**config.mk**
```make
export PLATFORM = asap7
export DESIGN_NAME = axi_write_arbiter
export DESIGN_NICKNAME = d
export VERILOG_FILES = /design/src/rtl/axi_write_arbiter.sv
export SDC_FILE = /design/constraint.sdc
export NUM_CORES = 1
export LEC_CHECK = 0
export BUFFER_PORTS_ARGS = -buffer_cell BUFx3_ASAP7_75t_R
export CAP_MARGIN = 10
export CORE_MARGIN = 1
export CORE_UTILIZATION = 35
export CORNER = TC
export CTS_CLUSTER_DIAMETER = 15
export DETAILED_ROUTE_END_ITERATION = 8
export HOLD_SLACK_MARGIN = 12.0
export PLACE_DENSITY = 0.9
export SLEW_MARGIN = 10
export SYNTH_ARGS = -nofsm -noshare
export SYNTH_HDL_FRONTEND = slang
export SYNTH_SLANG_ARGS = --single-unit
export TNS_END_PERCENT = 5
```
**constraint.sdc**
```tcl
# times in ps, capacitances in fF
create_clock -name ACLK -period 260 [get_ports ACLK]
set_input_delay 39 -clock ACLK [delete_from_list [all_inputs] [get_ports ACLK]]
set_output_delay 39 -clock ACLK [all_outputs]
set_load 0.5 [all_outputs]
```
**src/rtl/axi_write_arbiter.sv**
```systemverilog
// Two-master round-robin arbiter for one AXI3-style write slave.
// One whole write (AW, all W beats, B) is owned by a single master at a time.
// The slave always sees a WLAST derived from AWLEN, not the master's own WLAST.
module axi_write_arbiter #(
  parameter int unsigned ADDR_W = 32,
  parameter int unsigned DATA_W = 32,
  parameter int unsigned ID_W   = 4
) (
  input  logic                ACLK,
  input  logic                ARESET,
  // Master 0
  input  logic [ID_W-1:0]     m0_AWID,
  input  logic [ADDR_W-1:0]   m0_AWADDR,
  input  logic [3:0]          m0_AWLEN,
  input  logic [2:0]          m0_AWSIZE,
  input  logic [1:0]          m0_AWBURST,
  input  logic [8:0]          m0_AWATTR,
  input  logic                m0_AWVALID,
  output logic                m0_AWREADY,
  input  logic [ID_W-1:0]     m0_WID,
  input  logic [DATA_W-1:0]   m0_WDATA,
  input  logic [DATA_W/8-1:0] m0_WSTRB,
  input  logic                m0_WLAST,
  input  logic                m0_WVALID,
  output logic                m0_WREADY,
  output logic [ID_W-1:0]     m0_BID,
  output logic [1:0]          m0_BRESP,
  output logic                m0_BVALID,
  input  logic                m0_BREADY,
  // Master 1
  input  logic [ID_W-1:0]     m1_AWID,
  input  logic [ADDR_W-1:0]   m1_AWADDR,
  input  logic [3:0]          m1_AWLEN,
  input  logic [2:0]          m1_AWSIZE,
  input  logic [1:0]          m1_AWBURST,
  input  logic [8:0]          m1_AWATTR,
  input  logic                m1_AWVALID,
  output logic                m1_AWREADY,
  input  logic [ID_W-1:0]     m1_WID,
  input  logic [DATA_W-1:0]   m1_WDATA,
  input  logic [DATA_W/8-1:0] m1_WSTRB,
  input  logic                m1_WLAST,
  input  logic                m1_WVALID,
  output logic                m1_WREADY,
  output logic [ID_W-1:0]     m1_BID,
  output logic [1:0]          m1_BRESP,
  output logic                m1_BVALID,
  input  logic                m1_BREADY,
  // Slave
  output logic [ID_W-1:0]     s_AWID,
  output logic [ADDR_W-1:0]   s_AWADDR,
  output logic [3:0]          s_AWLEN,
  output logic [2:0]          s_AWSIZE,
  output logic [1:0]          s_AWBURST,
  output logic [8:0]          s_AWATTR,
  output logic                s_AWVALID,
  input  logic                s_AWREADY,
  output logic [ID_W-1:0]     s_WID,
  output logic [DATA_W-1:0]   s_WDATA,
  output logic [DATA_W/8-1:0] s_WSTRB,
  output logic                s_WLAST,
  output logic                s_WVALID,
  input  logic                s_WREADY,
  input  logic [ID_W-1:0]     s_BID,
  input  logic [1:0]          s_BRESP,
  input  logic                s_BVALID,
  output logic                s_BREADY,
  // Status
  output logic                grant,
  output logic                busy,
  output logic                err_len
);

  typedef enum logic [1:0] {StIdle, StAddr, StData, StResp} state_e;

  state_e     state_q;
  logic       grant_q, busy_q, prio_q, err_len_q;
  logic [3:0] len_q, cnt_q;

  logic in_addr, in_data, in_resp;
  logic sel_awvalid, sel_wvalid, sel_wlast, sel_bready;
  logic [3:0] sel_awlen;
  logic aw_hs, w_hs, b_hs, last_beat;

  assign in_addr   = (state_q == StAddr);
  assign in_data   = (state_q == StData);
  assign in_resp   = (state_q == StResp);
  assign last_beat = (cnt_q == len_q);

  assign aw_hs = in_addr & sel_awvalid & s_AWREADY;
  assign w_hs  = in_data & sel_wvalid & s_WREADY;
  assign b_hs  = in_resp & s_BVALID & sel_bready;

  assign grant   = grant_q;
  assign busy    = busy_q;
  assign err_len = err_len_q;

  // Control signals of the currently granted master.
  always_comb begin
    sel_awvalid = grant_q ? m1_AWVALID : m0_AWVALID;
    sel_awlen   = grant_q ? m1_AWLEN   : m0_AWLEN;
    sel_wvalid  = grant_q ? m1_WVALID  : m0_WVALID;
    sel_wlast   = grant_q ? m1_WLAST   : m0_WLAST;
    sel_bready  = grant_q ? m1_BREADY  : m0_BREADY;
  end

  // Channel steering; handshakes only open in their own phase and only for the owner.
  always_comb begin
    s_AWID     = grant_q ? m1_AWID    : m0_AWID;
    s_AWADDR   = grant_q ? m1_AWADDR  : m0_AWADDR;
    s_AWLEN    = sel_awlen;
    s_AWSIZE   = grant_q ? m1_AWSIZE  : m0_AWSIZE;
    s_AWBURST  = grant_q ? m1_AWBURST : m0_AWBURST;
    s_AWATTR   = grant_q ? m1_AWATTR  : m0_AWATTR;
    s_AWVALID  = in_addr & sel_awvalid;
    s_WID      = grant_q ? m1_WID     : m0_WID;
    s_WDATA    = grant_q ? m1_WDATA   : m0_WDATA;
    s_WSTRB    = grant_q ? m1_WSTRB   : m0_WSTRB;
    s_WLAST    = in_data & last_beat;
    s_WVALID   = in_data & sel_wvalid;
    s_BREADY   = in_resp & sel_bready;
    m0_AWREADY = in_addr & ~grant_q & s_AWREADY;
    m1_AWREADY = in_addr &  grant_q & s_AWREADY;
    m0_WREADY  = in_data & ~grant_q & s_WREADY;
    m1_WREADY  = in_data &  grant_q & s_WREADY;
    m0_BVALID  = in_resp & ~grant_q & s_BVALID;
    m1_BVALID  = in_resp &  grant_q & s_BVALID;
    m0_BID     = (in_resp & ~grant_q) ? s_BID   : '0;
    m0_BRESP   = (in_resp & ~grant_q) ? s_BRESP : '0;
    m1_BID     = (in_resp &  grant_q) ? s_BID   : '0;
    m1_BRESP   = (in_resp &  grant_q) ? s_BRESP : '0;
  end

  // Transaction FSM; err_len is registered, so it is high the cycle after the bad beat.
  always_ff @(posedge ACLK) begin
    if (ARESET) begin
      state_q   <= StIdle;
      grant_q   <= 1'b0;
      busy_q    <= 1'b0;
      prio_q    <= 1'b0;
      err_len_q <= 1'b0;
      len_q     <= 4'd0;
      cnt_q     <= 4'd0;
    end else begin
      err_len_q <= 1'b0;
      case (state_q)
        StIdle: begin
          if (m0_AWVALID || m1_AWVALID) begin
            grant_q <= (m0_AWVALID && m1_AWVALID) ? prio_q : m1_AWVALID;
            busy_q  <= 1'b1;
            state_q <= StAddr;
          end
        end
        StAddr: begin
          if (aw_hs) begin
            len_q   <= sel_awlen;
            cnt_q   <= 4'd0;
            state_q <= StData;
          end
        end
        StData: begin
          if (w_hs) begin
            cnt_q     <= cnt_q + 4'd1;
            err_len_q <= (sel_wlast != last_beat);
            if (last_beat) state_q <= StResp;
          end
        end
        StResp: begin
          if (b_hs) begin
            prio_q  <= ~grant_q;
            busy_q  <= 1'b0;
            state_q <= StIdle;
          end
        end
        default: state_q <= StIdle;
      endcase
    end
  end

endmodule

```
# After elaboration in Yosys (flattened, before gate mapping)
# Index checks and enable logic that the tools add are counted.
totals:
  reg_bits: 14
  in_bits: 207
  output_inout_bits: 119
  elab_cells: 83
op_classes:
  addsub: 1
  n_eq_ne: 10
  muxes: 30
  n_bitwise: 23
  n_reduce_logical: 12
ops:
  columns: ["op", "n"]
  rows:
  - ["32-bit two-way mux", 2]
  - ["4-bit two-way mux", 8]
  - ["1-bit AND", 20]
  - ["2-bit two-way mux", 8]
  - ["9-bit two-way mux", 1]
  - ["2-bit by 1-bit != test with 1-bit output (second input constant)", 4]
  - ["2-bit case mux with 4 select lines", 1]
  - ["4-bit case mux with 2 select lines", 1]
  - ["1-bit two-way mux", 7]
  - ["2-bit AND reduction", 3]
  - ["3-bit AND reduction", 2]
  - ["5-bit AND reduction", 1]
  - ["4-bit by 1-bit adder with 4-bit output (second input constant)", 1]
  - ["2-bit == test (second input constant)", 2]
  - ["4-bit == test", 1]
  - ["2-bit nonzero test", 2]
  - ["3-bit two-way mux", 1]
  - ["1-bit inverter", 3]
  - ["3-bit OR reduction", 1]
  - ["2-bit by 1-bit == test with 1-bit output (second input constant)", 1]
  - ["2-bit logical NOT", 1]
  - ["2-bit != test (second input constant)", 1]
  - ["1-bit case mux with 2 select lines", 1]
  - ["1-bit logical AND", 1]
  - ["other kinds (2)", 2]

# Logic depth before layout (Yosys ltp)
# Gate-level depths: netlist of the first run.
logic_depth:
  ltp_word: 5
  depth_mapped: 6

# Worst setup path before layout of the first run
# OpenSTA, ideal clock, no wires.
synth_timing:
  path_kind: "register to output"
  from: "reg grant_q, in the netlist grant"
  to: "out s_BREADY"
  t_arrival_ps: 192.8
  setup_slack_ps: 28.2
  stages_incl_launch_ff: 6
  cell_sequence: "DFFHQNx1 > BUFx6f > BUFx2 > BUFx2 > AND2x2 > AO22x1"
synth_via:
  elab_chain_cells: 2
synth_rtl:
  columns: ["element", "line_no", "text"]
  rows:
  - ["start: declaration", "77", "logic grant_q, busy_q, prio_q, err_len_q;"]
  - ["start signal: assignment", "149", "grant_q <= (m0_AWVALID && m1_AWVALID) ? prio_q : m1_AWVALID;"]
  - ["1-bit two-way mux", "104", "sel_bready = grant_q ? m1_BREADY : m0_BREADY;"]
  - ["1-bit AND", "121", "s_BREADY = in_resp & sel_bready;"]
  - ["end: declaration", "67", "output logic s_BREADY,"]
# No other way between the ends.

# Final worst setup path of the first run
layout_timing:
  from: "reg grant_q, in the netlist grant"
  to: "out m1_BID[0]"
layout_via:
  elab_chain_cells: 2
layout_rtl:
  columns: ["element", "line_no", "text"]
  rows:
  - ["1-bit AND", "130", "m1_BID = (in_resp & grant_q) ? s_BID : '0;"]
  - ["4-bit two-way mux", "130", null]
  - ["end: declaration", "45", "output logic [ID_W-1:0] m1_BID,"]
# No other way between the ends.

==> metrics.yaml, run 1 <==
timing:
  timing.slew.headroom_pct: 80.3
  period_minus_slack_ps: 283
  fin_crit_sh_pct: 109
  clock-skew-final_ps: 2.83
  finalSetupViolCount: 115
  fmax_mhz: 3540
  hold_viol: 0
  worst_pin_slew_ps: 62.9
  setup_tns_ps: -1899
  fin_ws_ps: -22.7
  slew_viol_final: 0
  rsz0062_at_grt: "true"
clock_tree:
  path_clk_slew_ps: 26
  cts_num_sinks: 14
  ctsLongestPathBuffers: 2
  htreeDepth: 1
  root_buffer: "BUFx2"
  numCtsBuffers: 3
  clock_latency_ps: 43
  cts_tree: "built"
worst_hold_path:
  holdCritPathClass: "input port to flop"
floorplan:
  pin_count: 326
  design.core.area_um2: 89.8
  dieWidth_um: 11.5
  row_count: 35
  die_h_um: 11.5
  start_util_pct: 35.5
  die_area_um2: 133
detailed_routing:
  first_pass_iters: 3
  vias_per_cell: 6.54
  wl_um: 1690
  num_vias: 4705
  drt_iter0_drc: 60
  post-route-drc-count: 0
  ant_nets: 0
  wl_per_cell_um: 2.35
outcome:
  status: "finished with violations"
  violations: "setup timing"
logic_synthesis:
  syn-num-nets: 528
  synth_seq_cells: 14
  synth.cell_area_um2: 31.8
  ys_warn_count: 1
  synth.distinct_cells: 27
  yosys.area.top_type: "AND2x2"
  ys_top_cells_by_area: "AND2x2, AO21x1, DFFHQNx1"
  synth.top_cell.area_share_pct: 30.2
  ys_seq_area_share_pct: 12.8
  avgSynthCellArea_um2: 0.0992
  synthCells: 321
global_routing:
  overflow: 0
  grt_usage_pct: 14.6
  grt_first_pass_wirelength_um: 2470
  grt_pass1_vias: 4458
  grt_max_degree: 37
placement:
  dp_hpwl_um: 1350
  pre_cts_slack_ps: -1.49
  routabilityCongestion: 0.561
  portBuffers: 325
power:
  max-vdd-ir-drop_uv: 2330
  power_density_nw_per_um2: 6130
  power.total_uw: 409
  p_leak_uw: 0.0739
layout:
  final_util_pct: 74.3
  drive_gt1_share_pct: 75.5
  fin_nets: 857
  num_antenna_cells: 0
  syn_to_final_growth_pct: 110
  fill_cells: 444
critical_path:
  cp.required_ps: 221
  startpoint_type: "flop"
  crit_arrival_ps: 244
  endpoint_kind: "primary output"
  critical_path_class: "flop to primary output"
  worst_path_max_delay_cell: "DFFHQNx2"
  worst_path_largest_cell_delay_ps: 71
  crit_chain: "BUFx3 -> INVx4 -> BUFx12f -> AND3x1 -> BUFx3"
  cp_common_cell: "BUFx3"
  critical_path.max_fanout: 33
run:
  max_cap_viol_count: 0
[cells in the mapped netlist (all sizes together)]
cell and n:
OA21 4, BUF 25, AO22 1, AND3 19, AO21 99, AND4 3, OR4 1, NAND3 1
NOR2 3, NAND2 10, DFFHQN 14, AND2 111, XOR2 5, INV 10, OA211 7, XNOR2 2
AOI221 1, OR3 2, AOI21 3
[routing by layer]
metal / GRT usage [%] / share of wire, % / routed length, um
M4: 6.94 / 15 / 248
M7: 0 / 0 / 0
M2: 29.1 / 32 / 534
M3: 28.4 / 44 / 744
M6: 0 / 0 / 0
M5: 7.09 / 9.9 / 167
[area by class of cell]
class | count | area (um^2) | share of cell area (%)
clock buffers | 4 | 0.292 | 0.437
inverters | 10 | 0.496 | 0.743
multi-input cells | 272 | 27.3 | 40.9
flip-flops and latches | 14 | 4.10 | 6.14
well taps | 70 | 2.04 | 3.06
repair buffers | 349 | 32.5 | 48.7
[cell families after synthesis]
logic type,count (synthesis),share of synthesized area (%)
and+or+nand+nor,150,42.6
buffers and inverters,35,7.65
xor gates and xnor gates,7,3.66
AOI/OAI and AO/OA,115,33.3
DFF,14,12.8
[cell usage in the layout, fill, tap and decap left out]
master	instances
BUFx3	331
AO21x1	97
AND2x2	77
AND2x4	34
AND3x1	17
DFFHQNx1	13
INVx1	8
NAND2x1	8
OA211x2	7
BUFx6f	6
BUFx12f	6
BUFx2	5
XOR2x2	4
OA21x2	4
AOI21x1	3
AO21x2	2
NAND2x2	2
AND4x1	2
XNOR2x1	2
OR3x1	2
NOR2x1	2
BUFx10	2
INVx4	1
NOR2x2	1
XOR2x1	1
OR4x1	1
AO22x1	1
AND3x2	1
AND3x4	1
NAND3x1	1
INVx2	1
AOI221x1	1
AND4x2	1
BUFx4	1
BUFx8	1
DFFHQNx2	1
BUFx16f	1
[metrics by stage]
stage	hold slack, ps	area, um^2	instances
floorplan	33.7	31.8	321
global placement	55.5	61.2	698
detailed placement	56.3	61.2	698
CTS	22.9	66.3	718
global route	22.9	66.7	719
finish	23.3	66.7	719
[critical path, delay by kind of cell (launching register included)]
kind | cells | cell delay [ps]
DFF | 1 | 71
and+or+nand+nor | 1 | 32
buffers and inverters | 4 | 85
[registers in the layout, summed over array words and instances, names as in the netlist]
register / cells
state_q: 2
busy: 1
prio_q: 1
err_len: 1
grant: 1
cnt_q: 4
len_q: 4
[where the power goes]
group	internal, uW	switching, uW	total [uW]	leakage (uW)
combinational	209	93.0	302	0.0704
sequential	67.8	3.35	71.1	0.00316
clock	15.6	20.7	36.4	0.000273
total	292	117	409	0.0739
[final timing paths]
kind                              endpoint  cells after the start  slack, ps  startpoint
worst min-delay path            state_q[1]                      3         23      ARESET
worst max-delay path             m1_BID[0]                      5        -23       grant
worst max register to register    cnt_q[3]                      8         -2       grant
worst min register to register        busy                      2         78        busy
[what timing repair did]
action                                  4_1_cts  5_1_grt
setup buffers                                 9        0
gates cloned                                  6        1
hold endpoints to repair                      1        0
hold buffers                                  1        0
gates resized for setup                      58        7
endpoints found under the setup margin      118      121
pin swaps                                    24        2
Note: power is estimated with default switching activity, not from simulation.
==> run 2: changes to the inputs <==
clock period = 280 ps   (was 260 ps; I/O delays follow)
==> run 2 against run 1 <==
The run still ends with setup timing unresolved. Die area did not move. Clock skew up 0.17 ps. Setup slack gained 12 ps. Sequential share of layout area up 0.45 points. Combinational power fell by 17%. Final cell count down 1.8%. Hold slack gained 3.6 ps. Clock power shrank 9.3%. Count of clock-buffer cells in the layout is the same. Cell area fell by 6.9%. Largest cell class unchanged.
==> metrics.yaml, run 2 (same netlist as run 1, synthesis figures left out) <==
power:
  power_density_nw_per_um2: 5630  # -8.1%
  p_leak_uw: 0.0649  # -12%
  max-vdd-ir-drop_uv: 1600  # -31%
timing:
  hold_viol: 0  # unchanged
  finalSetupViolCount: 86  # -25%
  worst_pin_slew_ps: 70.7  # +7.77 ps
  timing.slew.headroom_pct: 77.9  # -2.4 points
  period_minus_slack_ps: 291
  fmax_mhz: 3440
  slew_viol_final: 0  # unchanged
  rsz0062_at_grt: "true"
  fin_ws_ps: -10.9  # +11.8 ps
  setup_tns_ps: -524  # +1374 ps
  fin_crit_sh_pct: 104
  clock-skew-final_ps: 3.00  # +0.171 ps
detailed_routing:
  wl_um: 1530  # -9.4%
  first_pass_iters: 2  # -1
  ant_nets: 0  # unchanged
  wl_per_cell_um: 2.17  # -7.7%
  post-route-drc-count: 0  # unchanged
  vias_per_cell: 6.31  # -3.6%
  drt_iter0_drc: 86  # +43%
  num_vias: 4453  # -5.4%
placement:
  portBuffers: 325  # unchanged
  routabilityCongestion: 0.574  # +2.3%
  dp_hpwl_um: 1350  # about the same
  dp_cells: 698  # unchanged
layout:
  fill_cells: 513  # +16%
  num_antenna_cells: 0  # unchanged
  drive_gt1_share_pct: 75.2  # -0.34 points
  layoutNonFillerInstCount: 706  # -1.8%
  largest_registers: "cnt_q x4, len_q x4, state_q x2"
  layout_common_cells: "BUFx3, AND2x2, AO21x1, AND3x1, DFFHQNx1"
  syn_to_final_growth_pct: 95.1
  layout_commonest_cell: "BUFx3"
  fin_nets: 844  # -1.5%
clock_tree:
  cts_tree: "built"
  htreeDepth: 1  # unchanged
  root_buffer: "BUFx2"
  path_clk_slew_ps: 24  # about the same
  cts_num_sinks: 14  # unchanged
  numCtsBuffers: 3  # unchanged
  clock_latency_ps: 42  # about the same
  ctsLongestPathBuffers: 2  # unchanged
global_routing:
  grt_max_degree: 47  # +27%
  grt_pass1_vias: 4247  # -4.7%
  overflow: 0  # unchanged
  grt_usage_pct: 13.1  # -1.5 points
  grt_first_pass_wirelength_um: 2240  # -9.6%
run:
  max_cap_viol_count: 0  # unchanged
floorplan:
  die_area_um2: 133  # unchanged
  pin_count: 326  # unchanged
  dieWidth_um: 11.5  # unchanged
  design.core.area_um2: 89.8  # unchanged
  die_h_um: 11.5  # unchanged
  start_util_pct: 35.5  # unchanged
  row_count: 35  # unchanged
critical_path:
  crit_arrival_ps: 249  # +5 ps
  critical_path_class: "flop to primary output"
  startpoint_type: "flop"
  endpoint_kind: "primary output"
  cp.required_ps: 238  # +17 ps
  critical_path.max_fanout: 46  # +39%
outcome:
  violations: "setup timing"
  status: "finished with violations"
worst_hold_path:
  holdCritPathClass: "input port to flop"
==> run 2: final timing paths <==
check / from / end / slack [ps] / depth (start not counted)
setup / recovery: grant / s_WDATA[2] / -11 / 4
hold / removal: ARESET / state_q[1] / 27 / 3
setup reg to reg: grant / cnt_q[1] / 20 / 6
hold reg to reg: busy / busy / 78 / 2
==> run 2: where the power goes <==
part | switching [uW] | internal [uW] | total (uW) | leakage, uW
combinational | 77.7 | 173 | 251 | 0.0614
clock | 18.5 | 14.5 | 33.0 | 0.000273
sequential | 3.49 | 62.9 | 66.4 | 0.00316
total | 99.7 | 250 | 350 | 0.0649
==> run 2: through the flow <==
step	cell area (um^2)	power (uW)	util, %	hold WS [ps]	setup slack (ps)
2_1_floorplan	31.8	179	-	36.7	45.2
3_3_place_gp	61.2	314	68.1	58.8	25.6
3_5_place_dp	61.2	316	68.1	59.2	21.1
4_1_cts	62.0	351	69.1	25.6	-7.92
5_1_grt	62.1	362	69.2	25.9	-14.9
6_report	62.1	350	69.2	26.8	-10.9
==> run 2: layout make-up <==
| type | count | area, um^2 | share of cell area, % |
|---|---|---|---|
| Multi-Input combinational cell | 272 | 25.5 | 41.0 |
| Tap cell | 70 | 2.04 | 3.28 |
| Clock buffer | 4 | 0.292 | 0.469 |
| Timing Repair Buffer | 336 | 29.8 | 47.9 |
| Sequential cell | 14 | 4.10 | 6.59 |
| Inverter | 10 | 0.481 | 0.774 |
==> run 2: per-layer routing <==
metal	global-route usage, %	share of wire (%)	vias up	wire, um
M3	25.0	43	429	664
M1	-	-	1709	-
M7	0	0	-	0
M4	7.50	15	203	234
M6	0	0	0	0
M5	6.88	11	2	166
M2	25.2	31	2110	469
==> run 2: what timing repair did <==
action	CTS	global route
endpoints found under the hold margin	1	0
hold buffers	1	0
setup buffers	3	0
endpoints found under the setup margin	111	100
gates resized for setup	7	2
pin swaps	1	0
==> run 2: critical path, cell delays in order, from the launching register on <==
cell and delay (ps):
DFFHQNx2 79, BUFx6f 36, AND2x2 36, AO21x1 23
BUFx3 18
